<file path="src/rtl/instr_fetch_if.sv">
// Fetch-side bus bundle: PC counter controls, instruction memory port and the
// IR valid/ready handshake towards execute control.
interface instr_fetch_if #(
  parameter int W = 16
);
  logic         Run;
  logic [W-1:0] PC;
  logic [W-1:0] MemData;
  logic [W-1:0] MemAddr;
  logic         PCIncr;
  logic         PCLoad;
  logic [W-1:0] PCTarget;
  logic [W-1:0] IR;
  logic         IRValid;
  logic         IRReady;
  logic         BranchReq;
  logic [W-1:0] BranchAddr;
  logic         Busy;

  modport master (
    input  Run, PC, MemData, IRReady, BranchReq, BranchAddr,
    output MemAddr, PCIncr, PCLoad, PCTarget, IR, IRValid, Busy
  );

  modport slave (
    output Run, PC, MemData, IRReady, BranchReq, BranchAddr,
    input  MemAddr, PCIncr, PCLoad, PCTarget, IR, IRValid, Busy
  );
endinterface

</file>
<file path="src/rtl/instr_fetch.sv">
// Instruction-fetch sequencer: issues PC to memory, waits MEM_LATENCY edges,
// captures IR and hands it to execute over valid/ready; handles redirects.
module instr_fetch #(
  parameter int MEM_LATENCY = 2,
  parameter int W           = 16
) (
  input  logic           Clock,
  input  logic           Resetn,
  instr_fetch_if.master  bus
);

  typedef enum logic [2:0] {
    S_IDLE,
    S_ISSUE,
    S_WAIT,
    S_HOLD,
    S_REDIR
  } state_e;

  state_e       state_q, state_d;
  logic [2:0]   cnt_q, cnt_d;
  logic [W-1:0] mem_addr_q, mem_addr_d;
  logic [W-1:0] ir_q, ir_d;
  logic [W-1:0] pc_target_q, pc_target_d;
  logic         ir_valid_q, ir_valid_d;
  logic         pc_incr_q, pc_incr_d;
  logic         pc_load_q, pc_load_d;
  logic         busy_q, busy_d;

  logic handshake;
  logic branch;

  assign handshake = ir_valid_q && bus.IRReady;
  assign branch    = bus.BranchReq &&
                     (state_q == S_ISSUE || state_q == S_WAIT || state_q == S_HOLD);

  // NOTE: every signal gets a default before the case so no path leaves it unassigned (no latches).
  always_comb begin
    state_d     = state_q;
    cnt_d       = cnt_q;
    mem_addr_d  = mem_addr_q;
    ir_d        = ir_q;
    pc_target_d = pc_target_q;
    ir_valid_d  = ir_valid_q;
    pc_incr_d   = 1'b0;
    pc_load_d   = 1'b0;

    if (branch) begin
      // Redirect abandons whatever is in flight; a same-edge handshake still
      // consumes IR since IRValid drops here either way.
      state_d     = S_REDIR;
      pc_target_d = bus.BranchAddr;
      ir_valid_d  = 1'b0;
      pc_load_d   = 1'b1;
    end else begin
      unique case (state_q)
        S_IDLE: begin
          if (bus.Run) state_d = S_ISSUE;
        end
        S_ISSUE: begin
          mem_addr_d = bus.PC;
          cnt_d      = 3'(MEM_LATENCY);
          state_d    = S_WAIT;
        end
        S_WAIT: begin
          cnt_d = cnt_q - 3'd1;
          if (cnt_q == 3'd1) begin
            ir_d       = bus.MemData;
            ir_valid_d = 1'b1;
            pc_incr_d  = 1'b1;
            state_d    = S_HOLD;
          end
        end
        S_HOLD: begin
          if (handshake) begin
            ir_valid_d = 1'b0;
            state_d    = bus.Run ? S_ISSUE : S_IDLE;
          end
        end
        S_REDIR: begin
          state_d = S_ISSUE;
        end
        default: state_d = S_IDLE;
      endcase
    end

    busy_d = (state_d != S_IDLE);
  end

  // NOTE: sequential state uses non-blocking assignments so all flops update from pre-edge values.
  always_ff @(posedge Clock or negedge Resetn) begin
    if (!Resetn) begin
      state_q     <= S_IDLE;
      cnt_q       <= '0;
      mem_addr_q  <= '0;
      ir_q        <= '0;
      pc_target_q <= '0;
      ir_valid_q  <= 1'b0;
      pc_incr_q   <= 1'b0;
      pc_load_q   <= 1'b0;
      busy_q      <= 1'b0;
    end else begin
      state_q     <= state_d;
      cnt_q       <= cnt_d;
      mem_addr_q  <= mem_addr_d;
      ir_q        <= ir_d;
      pc_target_q <= pc_target_d;
      ir_valid_q  <= ir_valid_d;
      pc_incr_q   <= pc_incr_d;
      pc_load_q   <= pc_load_d;
      busy_q      <= busy_d;
    end
  end

  assign bus.MemAddr  = mem_addr_q;
  assign bus.IR       = ir_q;
  assign bus.PCTarget = pc_target_q;
  assign bus.IRValid  = ir_valid_q;
  assign bus.PCIncr   = pc_incr_q;
  assign bus.PCLoad   = pc_load_q;
  assign bus.Busy     = busy_q;

  cfg_latency_legal: assert property (@(posedge Clock) (MEM_LATENCY >= 1 && MEM_LATENCY <= 7))
    else $error("instr_fetch: MEM_LATENCY %0d outside 1..7", MEM_LATENCY);

endmodule

</file>
<file path="src/flat_wrapper.sv">
// flat-port wrapper written by rule: the top's interface ports become plain ports
module instr_fetch_flat 
#(
  parameter int MEM_LATENCY = 2,
  parameter int W           = 16
)
  (Clock, Resetn, bus_Run, bus_PC, bus_MemData, bus_IRReady, bus_BranchReq, bus_BranchAddr, bus_MemAddr, bus_PCIncr, bus_PCLoad, bus_PCTarget, bus_IR, bus_IRValid, bus_Busy);
  instr_fetch_if #(.W(W)) bus_i ();
  input  logic Clock;
  input  logic Resetn;
  input wire logic [$bits(bus_i.Run)-1:0] bus_Run;
  input wire logic [$bits(bus_i.PC)-1:0] bus_PC;
  input wire logic [$bits(bus_i.MemData)-1:0] bus_MemData;
  input wire logic [$bits(bus_i.IRReady)-1:0] bus_IRReady;
  input wire logic [$bits(bus_i.BranchReq)-1:0] bus_BranchReq;
  input wire logic [$bits(bus_i.BranchAddr)-1:0] bus_BranchAddr;
  output wire logic [$bits(bus_i.MemAddr)-1:0] bus_MemAddr;
  output wire logic [$bits(bus_i.PCIncr)-1:0] bus_PCIncr;
  output wire logic [$bits(bus_i.PCLoad)-1:0] bus_PCLoad;
  output wire logic [$bits(bus_i.PCTarget)-1:0] bus_PCTarget;
  output wire logic [$bits(bus_i.IR)-1:0] bus_IR;
  output wire logic [$bits(bus_i.IRValid)-1:0] bus_IRValid;
  output wire logic [$bits(bus_i.Busy)-1:0] bus_Busy;
  assign bus_i.Run = bus_Run;
  assign bus_i.PC = bus_PC;
  assign bus_i.MemData = bus_MemData;
  assign bus_i.IRReady = bus_IRReady;
  assign bus_i.BranchReq = bus_BranchReq;
  assign bus_i.BranchAddr = bus_BranchAddr;
  assign bus_MemAddr = bus_i.MemAddr;
  assign bus_PCIncr = bus_i.PCIncr;
  assign bus_PCLoad = bus_i.PCLoad;
  assign bus_PCTarget = bus_i.PCTarget;
  assign bus_IR = bus_i.IR;
  assign bus_IRValid = bus_i.IRValid;
  assign bus_Busy = bus_i.Busy;
  instr_fetch #(.MEM_LATENCY(MEM_LATENCY), .W(W)) u_core (.Clock(Clock), .Resetn(Resetn), .bus(bus_i));
endmodule
</file>
<file path="config.mk">
export PLATFORM = asap7
export DESIGN_NAME = instr_fetch_flat
export DESIGN_NICKNAME = d
export VERILOG_FILES = /design/src/rtl/instr_fetch_if.sv /design/src/rtl/instr_fetch.sv /design/src/flat_wrapper.sv
export SDC_FILE = /design/constraint.sdc
export NUM_CORES = 1
export LEC_CHECK = 0
export BUFFER_PORTS_ARGS = -buffer_cell BUFx2_ASAP7_75t_R
export CAP_MARGIN = 20
export CORE_MARGIN = 1
export CORE_UTILIZATION = 51
export CORNER = TC
export CTS_CLUSTER_SIZE = 20
export DETAILED_ROUTE_END_ITERATION = 16
export PLACE_DENSITY = 0.83
export SYNTH_ARGS = -nofsm -noshare
export SYNTH_HDL_FRONTEND = slang
export SYNTH_SLANG_ARGS = --single-unit
</file>
<file path="constraint.sdc">
# times in ps, capacitances in fF
create_clock -name Clock -period 330 [get_ports Clock]
set_input_delay 66 -clock Clock [delete_from_list [all_inputs] [get_ports Clock]]
set_output_delay 66 -clock Clock [all_outputs]
set_load 5 [all_outputs]
</file>
Word level (Yosys, flattened, before mapping)
Index checks and enable logic that the tools add are counted. Widths: inputs -> output; s select.

Register bits after elaboration: 58. Bits of input ports: 53. Word-level logic and storage cells: 45.

Add/sub/neg operators: 1. Equal/unequal tests: 7. Mux-type cells: 15. Bitwise logic cells: 1. Reduce and logical (&&, ||, !) cells: 12.

Operators by type and width (count): $pmux 3 s5 (1); $mux 3 (4); $mux 1 (8); $eq 3x1->1 const B (2); $eq 3x2->1 const B (2); $pmux 3 s2 (1); $reduce_and 3->1 (2); $reduce_bool 3->1 (2); $reduce_and 2->1 (2); $eq 3x3->1 const B (1); $logic_not 3->1 (1); $ne 3x1->1 const B (1); $ne 3x2->1 const B (1); $sub 3x1->3 const B (1); $logic_and 1x1->1 (2); $logic_or 1x1->1 (2); $pmux 1 s2 (1); $reduce_bool 2->1 (1); $not 1->1 (1).

Logic depth before layout (Yosys ltp)
Gate-level depths: netlist of the first run.

Depth in word-level cells: 6. Gate-level depth with buffers: 7. Depth with buffers taken out: 5.

Least setup slack after synthesis of the first run
No wires, ideal clock.

Kind: register -> register. Start: register u_core.state_q[1]. End: register u_core.ir_q[6], in the netlist u_core.bus.IR[6]. Setup time: 18.9 ps. Data arrival time: 231.9 ps. Data required time: 311.1 ps. Slack: 79.2 ps. Stages on the path, launching flop included: 6. Buffers on the path: 1. Clock period less this slack: 250.8 ps. Cells stage by stage: DFFASRHQNx1 -> INVx1 -> AND5x2 -> BUFx6f -> AND3x1 -> AO21x2.

Cells in the longest elaborated chain, start to end: 6. Elaborated cells between the ends (all ways): 8. Those cells by class: eq/ne: 3; bitwise: 1; reduce/logical: 4.

RTL lines: from (decl) (line instr_fetch.sv:20) `state_e state_q, state_d;`; from (signal assigned) (line instr_fetch.sv:103) `state_q <= state_d;`; $eq 3x1->1 / $eq 3x2->1 (equally long branches) (line instr_fetch.sv:35, instr_fetch.sv:56); $logic_or 1x1->1 (2 in series) (line instr_fetch.sv:35) `(state_q == S_ISSUE || state_q == S_WAIT || state_q == S_HOLD);`; $logic_and 1x1->1 (line instr_fetch.sv:34) `assign branch = bus.BranchReq &&`; $not 1->1 (no line); $reduce_and 3->1 (no line) *; to (signal assigned) (line instr_fetch.sv:106) `ir_q <= ir_d;`; to (decl) (line instr_fetch.sv:23) `logic [W-1:0] ir_q, ir_d;`.

Mark *: on every way between the ends. The rest lies on a longest branch, timed or not. A chain may end at the register's enable or synchronous reset.

Worst setup path in the final report of the first run
Start: register u_core.pc_load_q, in the netlist u_core.bus.PCLoad. End: output port bus_PCLoad.

RTL lines: from (decl) (line instr_fetch.sv:27) `logic pc_load_q, pc_load_d;`; from (signal assigned) (line instr_fetch.sv:110) `pc_load_q <= pc_load_d;`; to (decl) (line flat_wrapper.sv:19) `output wire logic [$bits(bus_i.PCLoad)-1:0] bus_PCLoad;`.

No word-level cell between the ends.

==> summary.md, run 1 <==
| Metric | Value |
|---|---|
| DP Worst Slack | 51.8 ps |
| Num CTS Buffers | 9 |
| P_leak | 33.5 nW |
| Post-placement cell count | 474 |
| Critical Path RT | 264 ps |
| Vias in the first global route | 2,807 |
| Number of detailed-route iterations in the first pass | 4 |
| Max-slew violation count | 0 |
| Critical R2R Launch | u_core.state_q[1] |
| Yosys top cell by area | DFFASRHQNx1 |
| Slew margin rel. | 61.6% |
| Tcrit/Tclk final | 89.5% |
| Synth cell types | 32 |
| Crit Path Max Fanout | 9 |
| Std cell rows | 31 |
| Vias per cell | 5.77 |
| Worst setup path start | u_core.bus.PCLoad |
| First-pass GRT wire length | 1240 um |
| Worst-Skew Late Latency | 60 ps |
| Post-synthesis cell area | 38.2 um2 |
| Synth area leaders | DFFASRHQNx1 (57%), AO21x1 (11%), INVx1 (6.6%) |
| Tot GR Track Use | 8.67% |
| Critical Path AT | 229 ps |
| Sequential fraction of the synthesis area | 56.6% |
| Drc violations | 0 |
| Fill cells | 381 |
| RSZ-0062 raised after global routing | false |
| RR Endpoint | u_core.bus.IR[7] |
| Largest net degree at the start of global routing | 33 |
| Post-route ant nets | 0 |
| Share of layout cells above drive strength 1 | 38.1% |
| # diodes | 0 |
| Yosys reg bits | 57 |
| Clock buffer depth | 2 |
| Die X | 10.6 um |
| I/O Buffers | 104 |
| Vert. Die Dim | 10.6 um |
| Synth warn | 1 |
| R2R cell count | 4 |
| Crit Path Class | reg -> out |
| Max-Cap Viols | 0 |
| Post-Syn Instances | 259 |
| Routability cong. | 0.542 |
| Layout Skew | 4.89 ps |
| Post-CTS Repair Setup Buffers | 0 |
| Fin Setup TNS | 0 ps |
| Max VDD drop | 4110 uV |
| Avg Inst Size Synth | 0.147 um2 |
| Final Hold Fails | 0 |
| Fmax | 3390 MHz |
| Setup Viol. Count Final | 0 |
| Final worst slack | 34.6 ps |
| Reg clk slew, reported paths | 29 ps |
| Die footprint | 113 um2 |
| DP Area | 49.2 um2 |
| Power density over the cells | 20,000 nW/um2 |
| Layout area overhead | 32.7% |
| Initial cell density of the core | 53.1% |
| Core Region | 71.9 um2 |
| Hold-fix buffers, CTS | 0 |
| Least-Margin Pin Slew | 123 ps |
| DR vias | 2,825 |
| Crit. End Element | output port |
| Design area | 50.7 um2 |
| Post-DP HPWL | 585 um |
| H-tree level count | 3 |
| Total gr overflow | 0 |
| WL final | 760 um |
| Nets | 476 |
| Root buf cell | BUFx2 |
| Worst hold path class | in -> async |
| Clk sinks | 57 |
| Non-filler cells, final | 490 |
| Outcome | finished, final reports clean |
| Crit path launch type | register |
| R2R Setup Slk | 48 ps |
| Cts repair resizes | 0 |
| CTS tree | built |
| Synth top area share | 56.6% |
| Drt first-iter violations | 44 |
| Io pins | 105 |
| WL/cell | 1.55 um |
| Minimum clock period | 295 ps |
-- cells in the mapped netlist --
master and count:
NAND2x2 2, INVx4 1, AND4x2 1, AOI22x1 1, AND2x4 1, TIEHIx1 1, OR5x1 1, AND4x1 2
AO21x1 46, AO21x2 8, AND3x1 18, OR3x1 1, BUFx4f 1, BUFx3 3, NAND2x1 3, OA211x2 1
BUFx2 3, AOI221x1 1, DFFASRHQNx1 57, XOR2x2 1, AOI21x1 1, OR2x2 1, AO22x1 1, NAND3x2 1
INVx2 1, NAND3x1 1, AND5x2 1, INVx1 58, NOR2x1 17, AND2x2 16, OA21x2 4, BUFx6f 4
-- final cells by class --
cell class,count,area [um2],share of cell area [%]
Clock buffer,12,1.14,2.25
Tap cell,62,1.81,3.57
Sequential cell,57,21.6,42.7
Tie cell,57,2.49,4.92
Multi-Input combinational cell,130,12.6,25.0
Timing Repair Buffer,108,7.99,15.8
Clock inverter,4,0.292,0.576
Inverter,60,2.68,5.30
-- layer usage --
metal	wire length, um	track usage (%)
M2	243	17.2
M3	351	16.6
M4	94	3.32
M5	71	5.85
M6	0	0
M7	0	0
-- worst max-delay path: stages (launching register included) --
cell         delay (ps)
DFFASRHQNx1         105
INVx2                29
BUFx2                34
-- metrics by stage --
stage	hold WS (ps)	power [mW]	utilization, %
final	16.9	1.01	70.5
after global routing	14.2	1.05	70.5
after CTS	16.3	1.02	70.5
after detailed placement	57.9	0.886	68.5
after global placement	57.4	0.880	68.5
after floorplan	44.8	0.765	-
-- cells in the final DEF (no fill, tap or decap), types with 2 or more instances in the layout --
cell,n
AND2x2,16
AND3x1,18
AND4x1,2
AO21x1,46
AO21x2,8
BUFx10,2
BUFx2,114
BUFx3,3
DFFASRHQNx1,57
INVx1,58
INVx3,4
NAND2x1,3
NAND2x2,2
NOR2x1,17
OA21x2,4
TIEHIx1,57
-- flip-flops by register name, indices dropped and copies added (netlist names) --
register	flops
u_core.bus.Busy	1
u_core.bus.IR	16
u_core.bus.IRValid	1
u_core.bus.MemAddr	16
u_core.bus.PCIncr	1
u_core.bus.PCLoad	1
u_core.bus.PCTarget	16
u_core.cnt_q	3
u_core.state_q	2
-- how the worst max path moves through the flow --
| stage | endpoint | slack [ps] | cells past startpoint |
|---|---|---|---|
| 6_report | bus_PCLoad | 35 | 2 |
| 5_1_grt | bus_PCLoad | 25 | 2 |
| 4_1_cts | bus_PCLoad | 33 | 2 |
| 3_5_place_dp | u_core.bus.IR[10] | 52 | 4 |
| 3_3_place_gp | u_core.bus.IR[10] | 60 | 4 |
| 2_1_floorplan | u_core.bus.IR[6] | 79 | 5 |
-- kinds of logic after synthesis --
logic type | after synthesis | synth area share (%)
buffers and inverters | 71 | 10.1
AND/OR/NAND/NOR | 66 | 17.1
AO/OA/AOI/OAI | 63 | 15.6
flip-flops | 57 | 56.6
XOR/XNOR | 1 | 0.420
other | 1 | 0.115
-- power breakdown --
group / switching, mW / total, mW / internal [mW]
Sequential: 0.0561 / 0.365 / 0.309
Clock: 0.0756 / 0.136 / 0.0601
Combinational: 0.305 / 0.513 / 0.209
No activity file was read; power rests on OpenSTA's default activity.
==> inputs of run 2 (changes only) <==
- CELL_PAD_IN_SITES_DETAIL_PLACEMENT: default -> 1
- CELL_PAD_IN_SITES_GLOBAL_PLACEMENT: default -> 1
- CORE_UTILIZATION: 51 -> 40
- PLACE_DENSITY: 0.83 -> 0.84
==> run 2 against run 1 <==
Sequential share of layout area down 0.061 points. Non-clock buffer count up 1. Hold slack improved by 2.8 ps. Sequential power is 2% lower. Global-route usage fell by 0.66 points. Routed wire length is 14% higher. Clock power decreased by 9%. Die area increased by 22%. Via count shrank 0.35%. Flip-flop and latch count stayed put. Count of clock-buffer cells in the layout rose by 1. Worst setup slack better by 9.7 ps. Critical endpoint unchanged. Largest power group unchanged. Highest routed layer unchanged.
==> summary.md, run 2 (synthesis results as in run 1) <==
| Metric | Value |
|---|---|
| Outcome | finished, final reports clean |
| Clock Power Share | 12.2% |
| I/O Buffers | 104 |
| Vias in the first global route | 2,976 |
| Slew margin rel. | 60.0% |
| Combinational share of power | 52.1% |
| Flop pwr share | 35.6% |
| Final Hold Fails | 0 |
| M3 WL | 407 um |
| Core Region | 91.9 um2 |
| Commonest non-fill, non-tap cell in the layout | BUFx2 |
| Layout Skew | 4.95 ps |
| Drc violations | 0 |
| Io pins | 105 |
| Least-Margin Pin Slew | 128 ps |
| Std cell rows | 35 |
| Max VDD drop | 5040 uV |
| Hold-fix buffers, CTS | 0 |
| Crit. End Element | output port |
| M2 WL | 305 um |
| Fmax | 3500 MHz |
| Critical Path RT | 264 ps |
| M4 routed WL | 81 um |
| Post-CTS Repair Setup Buffers | 0 |
| RSZ-0062 raised after global routing | false |
| Critical Path AT | 220 ps |
| P_leak | 33.4 nW |
| WL/cell | 1.75 um |
| Vias per cell | 5.68 |
| Die X | 11.8 um |
| Clk sinks | 57 |
| Pint | 0.576 mW |
| Total gr overflow | 0 |
| Worst hold path class | in -> async |
| Die footprint | 138 um2 |
| Sw Pwr | 0.433 mW |
| Root buf cell | BUFx2 |
| Layout area overhead | 32.9% |
| Tcrit/Tclk final | 86.6% |
| Max-slew violation count | 0 |
| Reg clk slew, reported paths | 27 ps |
| Fin Setup TNS | 0 ps |
| DR vias | 2,815 |
| Cts repair resizes | 0 |
| Crit Path Class | reg -> out |
| H-tree level count | 3 |
| Power density over the cells | 19,900 nW/um2 |
| Setup Viol. Count Final | 0 |
| Drt first-iter violations | 63 |
| First-pass GRT wire length | 1410 um |
| WL final | 868 um |
| Crit Path Max Fanout | 8 |
| CTS tree | built |
| Most frequent cells in the layout | BUFx2 (115), INVx1 (58), DFFASRHQNx1 (57), TIEHIx1 (57), AO21x1 (46) |
| Routability cong. | 0.535 |
| Minimum clock period | 286 ps |
| Num CTS Buffers | 9 |
| Initial cell density of the core | 41.5% |
| Crit path launch type | register |
| Max-Cap Viols | 0 |
| Post-DP HPWL | 683 um |
| # diodes | 0 |
| Clock buffer depth | 2 |
| Worst-Skew Late Latency | 59 ps |
| Nets | 477 |
| Number of detailed-route iterations in the first pass | 3 |
| Fill cells | 711 |
| Switching part of the total | 42.9% |
| Tot GR Track Use | 8.01% |
| Largest net degree at the start of global routing | 33 |
| Vert. Die Dim | 11.8 um |
| Power Total | 1.01 mW |
| Share of layout cells above drive strength 1 | 37.8% |
| Post-route ant nets | 0 |
## run 2: layout make-up
type	count	area, um2	share of cell area (%)
clock buffers	13	1.18	2.33
inverters	60	2.68	5.29
multi-input cells	130	12.6	24.9
flip-flops and latches	57	21.6	42.6
well taps	70	2.04	4.02
tie cells	57	2.49	4.92
repair buffers	109	8.08	15.9
## run 2: power by group through the flow
stage               logic [mW]  registers, mW  clock network, mW
global route             0.551          0.365              0.132
floorplan                0.407          0.358                  0
finish                   0.526          0.359              0.124
detailed placement       0.528          0.366                  0
global placement         0.521          0.364                  0
CTS                      0.530          0.360              0.125
## run 2: worst paths after layout
kind                                     from                     end  slack, ps  cells after the start
hold / removal                         Resetn         u_core.cnt_q[0]         20                      1
setup / recovery            u_core.bus.PCLoad              bus_PCLoad         44                      3
hold reg to reg            u_core.bus.IRValid      u_core.bus.IRValid         58                      1
min in group Clock                  bus_PC[1]   u_core.bus.MemAddr[1]         22                      2
max in group asynchronous              Resetn  u_core.bus.MemAddr[12]        223                      2
setup reg to reg            u_core.state_q[1]       u_core.bus.IR[15]         47                      4
## run 2: stage by stage
step                      setup slack, ps  cell area [um2]  cells  utilization (%)  hold WS, ps
after floorplan                      79.2             40.6    315                -         44.8
after global placement               60.3             49.5    483             53.9         57.2
after detailed placement             50.3             49.5    483             53.9         57.8
after CTS                            41.7             50.7    496             55.2         20.0
after global routing                 33.3             50.7    496             55.2         15.5
final                                44.3             50.7    496             55.2         19.7
## run 2: critical path, cell delays in order (launching register included)
cell         delay (ps)
DFFASRHQNx1          77
BUFx3                37
INVx2                17
BUFx2                30
## run 2: metal layers
layer	track usage, %	up-vias	part of all wire, %
M1	-	1078	-
M2	16.5	1488	35
M3	15.7	178	47
M4	3.04	71	9.3
M5	4.33	0	8.5
M6	0	0	0
M7	0	-	0
==> inputs of run 3 (changes only) <==
- ABC_AREA: default -> 1
- CORE_UTILIZATION: 40 -> 41
- PLACE_DENSITY: 0.84 -> 0.83
==> run 3 against run 2 <==
Cell count increased by 6.9%. Synthesized cell count increased by 10%. Combinational power increased by 13%. Highest routed layer unchanged. Hold slack improved by 0.15 ps. Utilization increased by 0.39 points. Die area increased by 8.8%.
==> summary.md, run 3 <==
| Metric | Value |
|---|---|
| Outcome | finished, final reports clean |
| Share of layout cells above drive strength 1 | 32.7% |
| Yosys reg bits | 57 |
| R2R Setup Slk | 33 ps |
| Vias per cell | 5.55 |
| Worst hold path class | in -> reg |
| Yosys top cell by area | DFFASRHQNx1 |
| Max-Cap Viols | 0 |
| Asr flop ratio synth | 100% |
| Core Region | 102 um2 |
| Std cell rows | 37 |
| Post-Syn Instances | 286 |
| Critical Path AT | 231 ps |
| Drc violations | 0 |
| Number of detailed-route iterations in the first pass | 2 |
| Max-slew violation count | 0 |
| Final Hold Fails | 0 |
| P_leak | 37.1 nW |
| Fin Setup TNS | 0 ps |
| DR vias | 2,940 |
| Worst-Skew Late Latency | 62 ps |
| Layout Skew | 5.87 ps |
| Synth top area share | 49.9% |
| Main synth FF type | DFFASRHQNx1 |
| Worst setup path start | u_core.bus.PCLoad |
| Setup Viol. Count Final | 0 |
| Core occupancy in the finished layout | 55.6% |
| Xor/xnor cell area share of the yosys netlist | 0.741% |
| Largest family of logic cells by synthesized area | simple AND/OR/NAND/NOR gates |
| Adder-cell share of the synthesized area | 0% |
| Avg Inst Size Synth | 0.151 um2 |
| Simple logic cell fraction of the synthesized area | 24.9% |
| Final worst slack | 33.0 ps |
| Least-Margin Pin Slew | 139 ps |
| Total gr overflow | 0 |
| Die footprint | 151 um2 |
| Tot GR Track Use | 7.40% |
| DP Worst Slack | 33.8 ps |
| Nets | 504 |
| M4 routed WL | 83 um |
| WL/cell | 1.61 um |
| Critical R2R Launch | u_core.bus.PCLoad |
| Num CTS Buffers | 9 |
| Crit path launch type | register |
| Cells along the critical path | INVx1 -> BUFx2 |
| Power density over the cells | 20,300 nW/um2 |
| I/O Buffers | 104 |
| H-tree level count | 3 |
| Routability cong. | 0.533 |
| WL final | 853 um |
| First-pass GRT wire length | 1420 um |
| Post-DP HPWL | 699 um |
| Hold path startpoint | bus_PC[13] |
| Synth cell types | 24 |
| Crit Path Class | reg -> out |
| Non-filler cells, final | 530 |
| Minimum clock period | 297 ps |
| Tcrit/Tclk final | 90.0% |
| Largest net degree at the start of global routing | 32 |
| Hold-fix buffers, CTS | 0 |
| Commonest non-fill, non-tap cell in the layout | BUFx2 |
| Slew margin rel. | 56.6% |
| M3 WL | 419 um |
| Post-CTS Repair Setup Buffers | 0 |
| Die X | 12.3 um |
| CP max-delay cell | DFFASRHQNx1 |
| # diodes | 0 |
| Root buf cell | BUFx2 |
| Post-route ant nets | 0 |
| Most frequent cells in the layout | BUFx2 (115), INVx1 (59), DFFASRHQNx1 (57), TIEHIx1 (57), NOR2x1 (37) |
| Sequential fraction of the synthesis area | 49.9% |
| Clock buffer depth | 2 |
| Vert. Die Dim | 12.3 um |
| Layout area overhead | 31.0% |
| Synth area leaders | DFFASRHQNx1 (50%), NOR2x1 (7.5%), NAND3x1 (7.4%) |
| Count leader, synth | INVx1 |
| Crit Path Max Fanout | 7 |
| Vias in the first global route | 3,048 |
| Io pins | 105 |
| M2 WL | 288 um |
| Critical Path RT | 264 ps |
| Cts repair resizes | 0 |
| Post-synthesis cell area | 43.3 um2 |
| Fmax | 3370 MHz |
| Clk sinks | 57 |
| CTS tree | built |
| Reg clk slew, reported paths | 29 ps |
| Crit-path max cell delay | 100 ps |
| Max VDD drop | 6230 uV |
| Compound-Gate Fraction of Synth Area | 14.3% |
| Synth warn | 1 |
| Post-placement cell count | 514 |
| Fill cells | 755 |
| Top post-synthesis cells by count | INVx1 (59), DFFASRHQNx1 (57), NOR2x1 (37) |
| Initial cell density of the core | 42.4% |
| RSZ-0062 raised after global routing | false |
| Drt first-iter violations | 28 |
| Crit. End Element | output port |
-- run 3: cells by family after synthesis --
logic type	count (synthesis)
compound gates	57
xor+xnor	2
buf+inv	75
flops	57
other cells	1
simple gates	94
-- run 3: metrics by stage --
stage | power (mW) | hold WS, ps | instance area, um2
after floorplan | 0.862 | 44.8 | 45.7
after global placement | 0.996 | 57.4 | 54.9
after detailed placement | 1.01 | 58.1 | 54.9
after CTS | 1.17 | 17.2 | 56.7
after global routing | 1.20 | 12.3 | 56.7
final | 1.15 | 19.8 | 56.7
-- run 3: layout make-up --
| type | instances | area [um2] | area share [%] |
|---|---|---|---|
| multi-input combinational | 153 | 17.3 | 30.5 |
| tie | 57 | 2.49 | 4.40 |
| sequential | 57 | 21.6 | 38.1 |
| timing repair buffer | 111 | 8.54 | 15.1 |
| inverter | 62 | 2.86 | 5.04 |
| tap | 74 | 2.16 | 3.81 |
| clock buffer | 16 | 1.76 | 3.11 |
-- run 3: power by group --
group / total (mW) / switching (mW) / leakage [nW] / internal (mW)
clock: 0.162 / 0.0714 / 2.15 / 0.0908
combinational: 0.594 / 0.388 / 25.1 / 0.206
sequential: 0.398 / 0.0680 / 9.84 / 0.330
total: 1.15 / 0.527 / 37.1 / 0.627
-- run 3: worst max-delay path, delay by kind of cell (launching register included) --
| family | cells | cell delay [ps] |
|---|---|---|
| DFF | 1 | 100 |
| buffers and inverters | 2 | 70 |
-- run 3: layer usage --
| layer | global-route usage [%] | part of all wire [%] |
|---|---|---|
| M5 | 3.77 | 7.3 |
| M2 | 14.7 | 34 |
| M3 | 14.9 | 49 |
| M6 | 0 | 0 |
| M4 | 3.14 | 9.7 |
| M7 | 0 | 0 |
-- run 3: path summary, 6_finish.rpt --
path                                                to  depth (start not counted)
worst min register to register   u_core.bus.MemAddr[1]                          1
worst min-delay path            u_core.bus.MemAddr[13]                          3
worst max-delay path                        bus_PCLoad                          2
worst max register to register        u_core.bus.IR[5]                          5
min in group asynchronous       u_core.bus.MemAddr[12]                          1
max in group asynchronous       u_core.bus.MemAddr[10]                          2
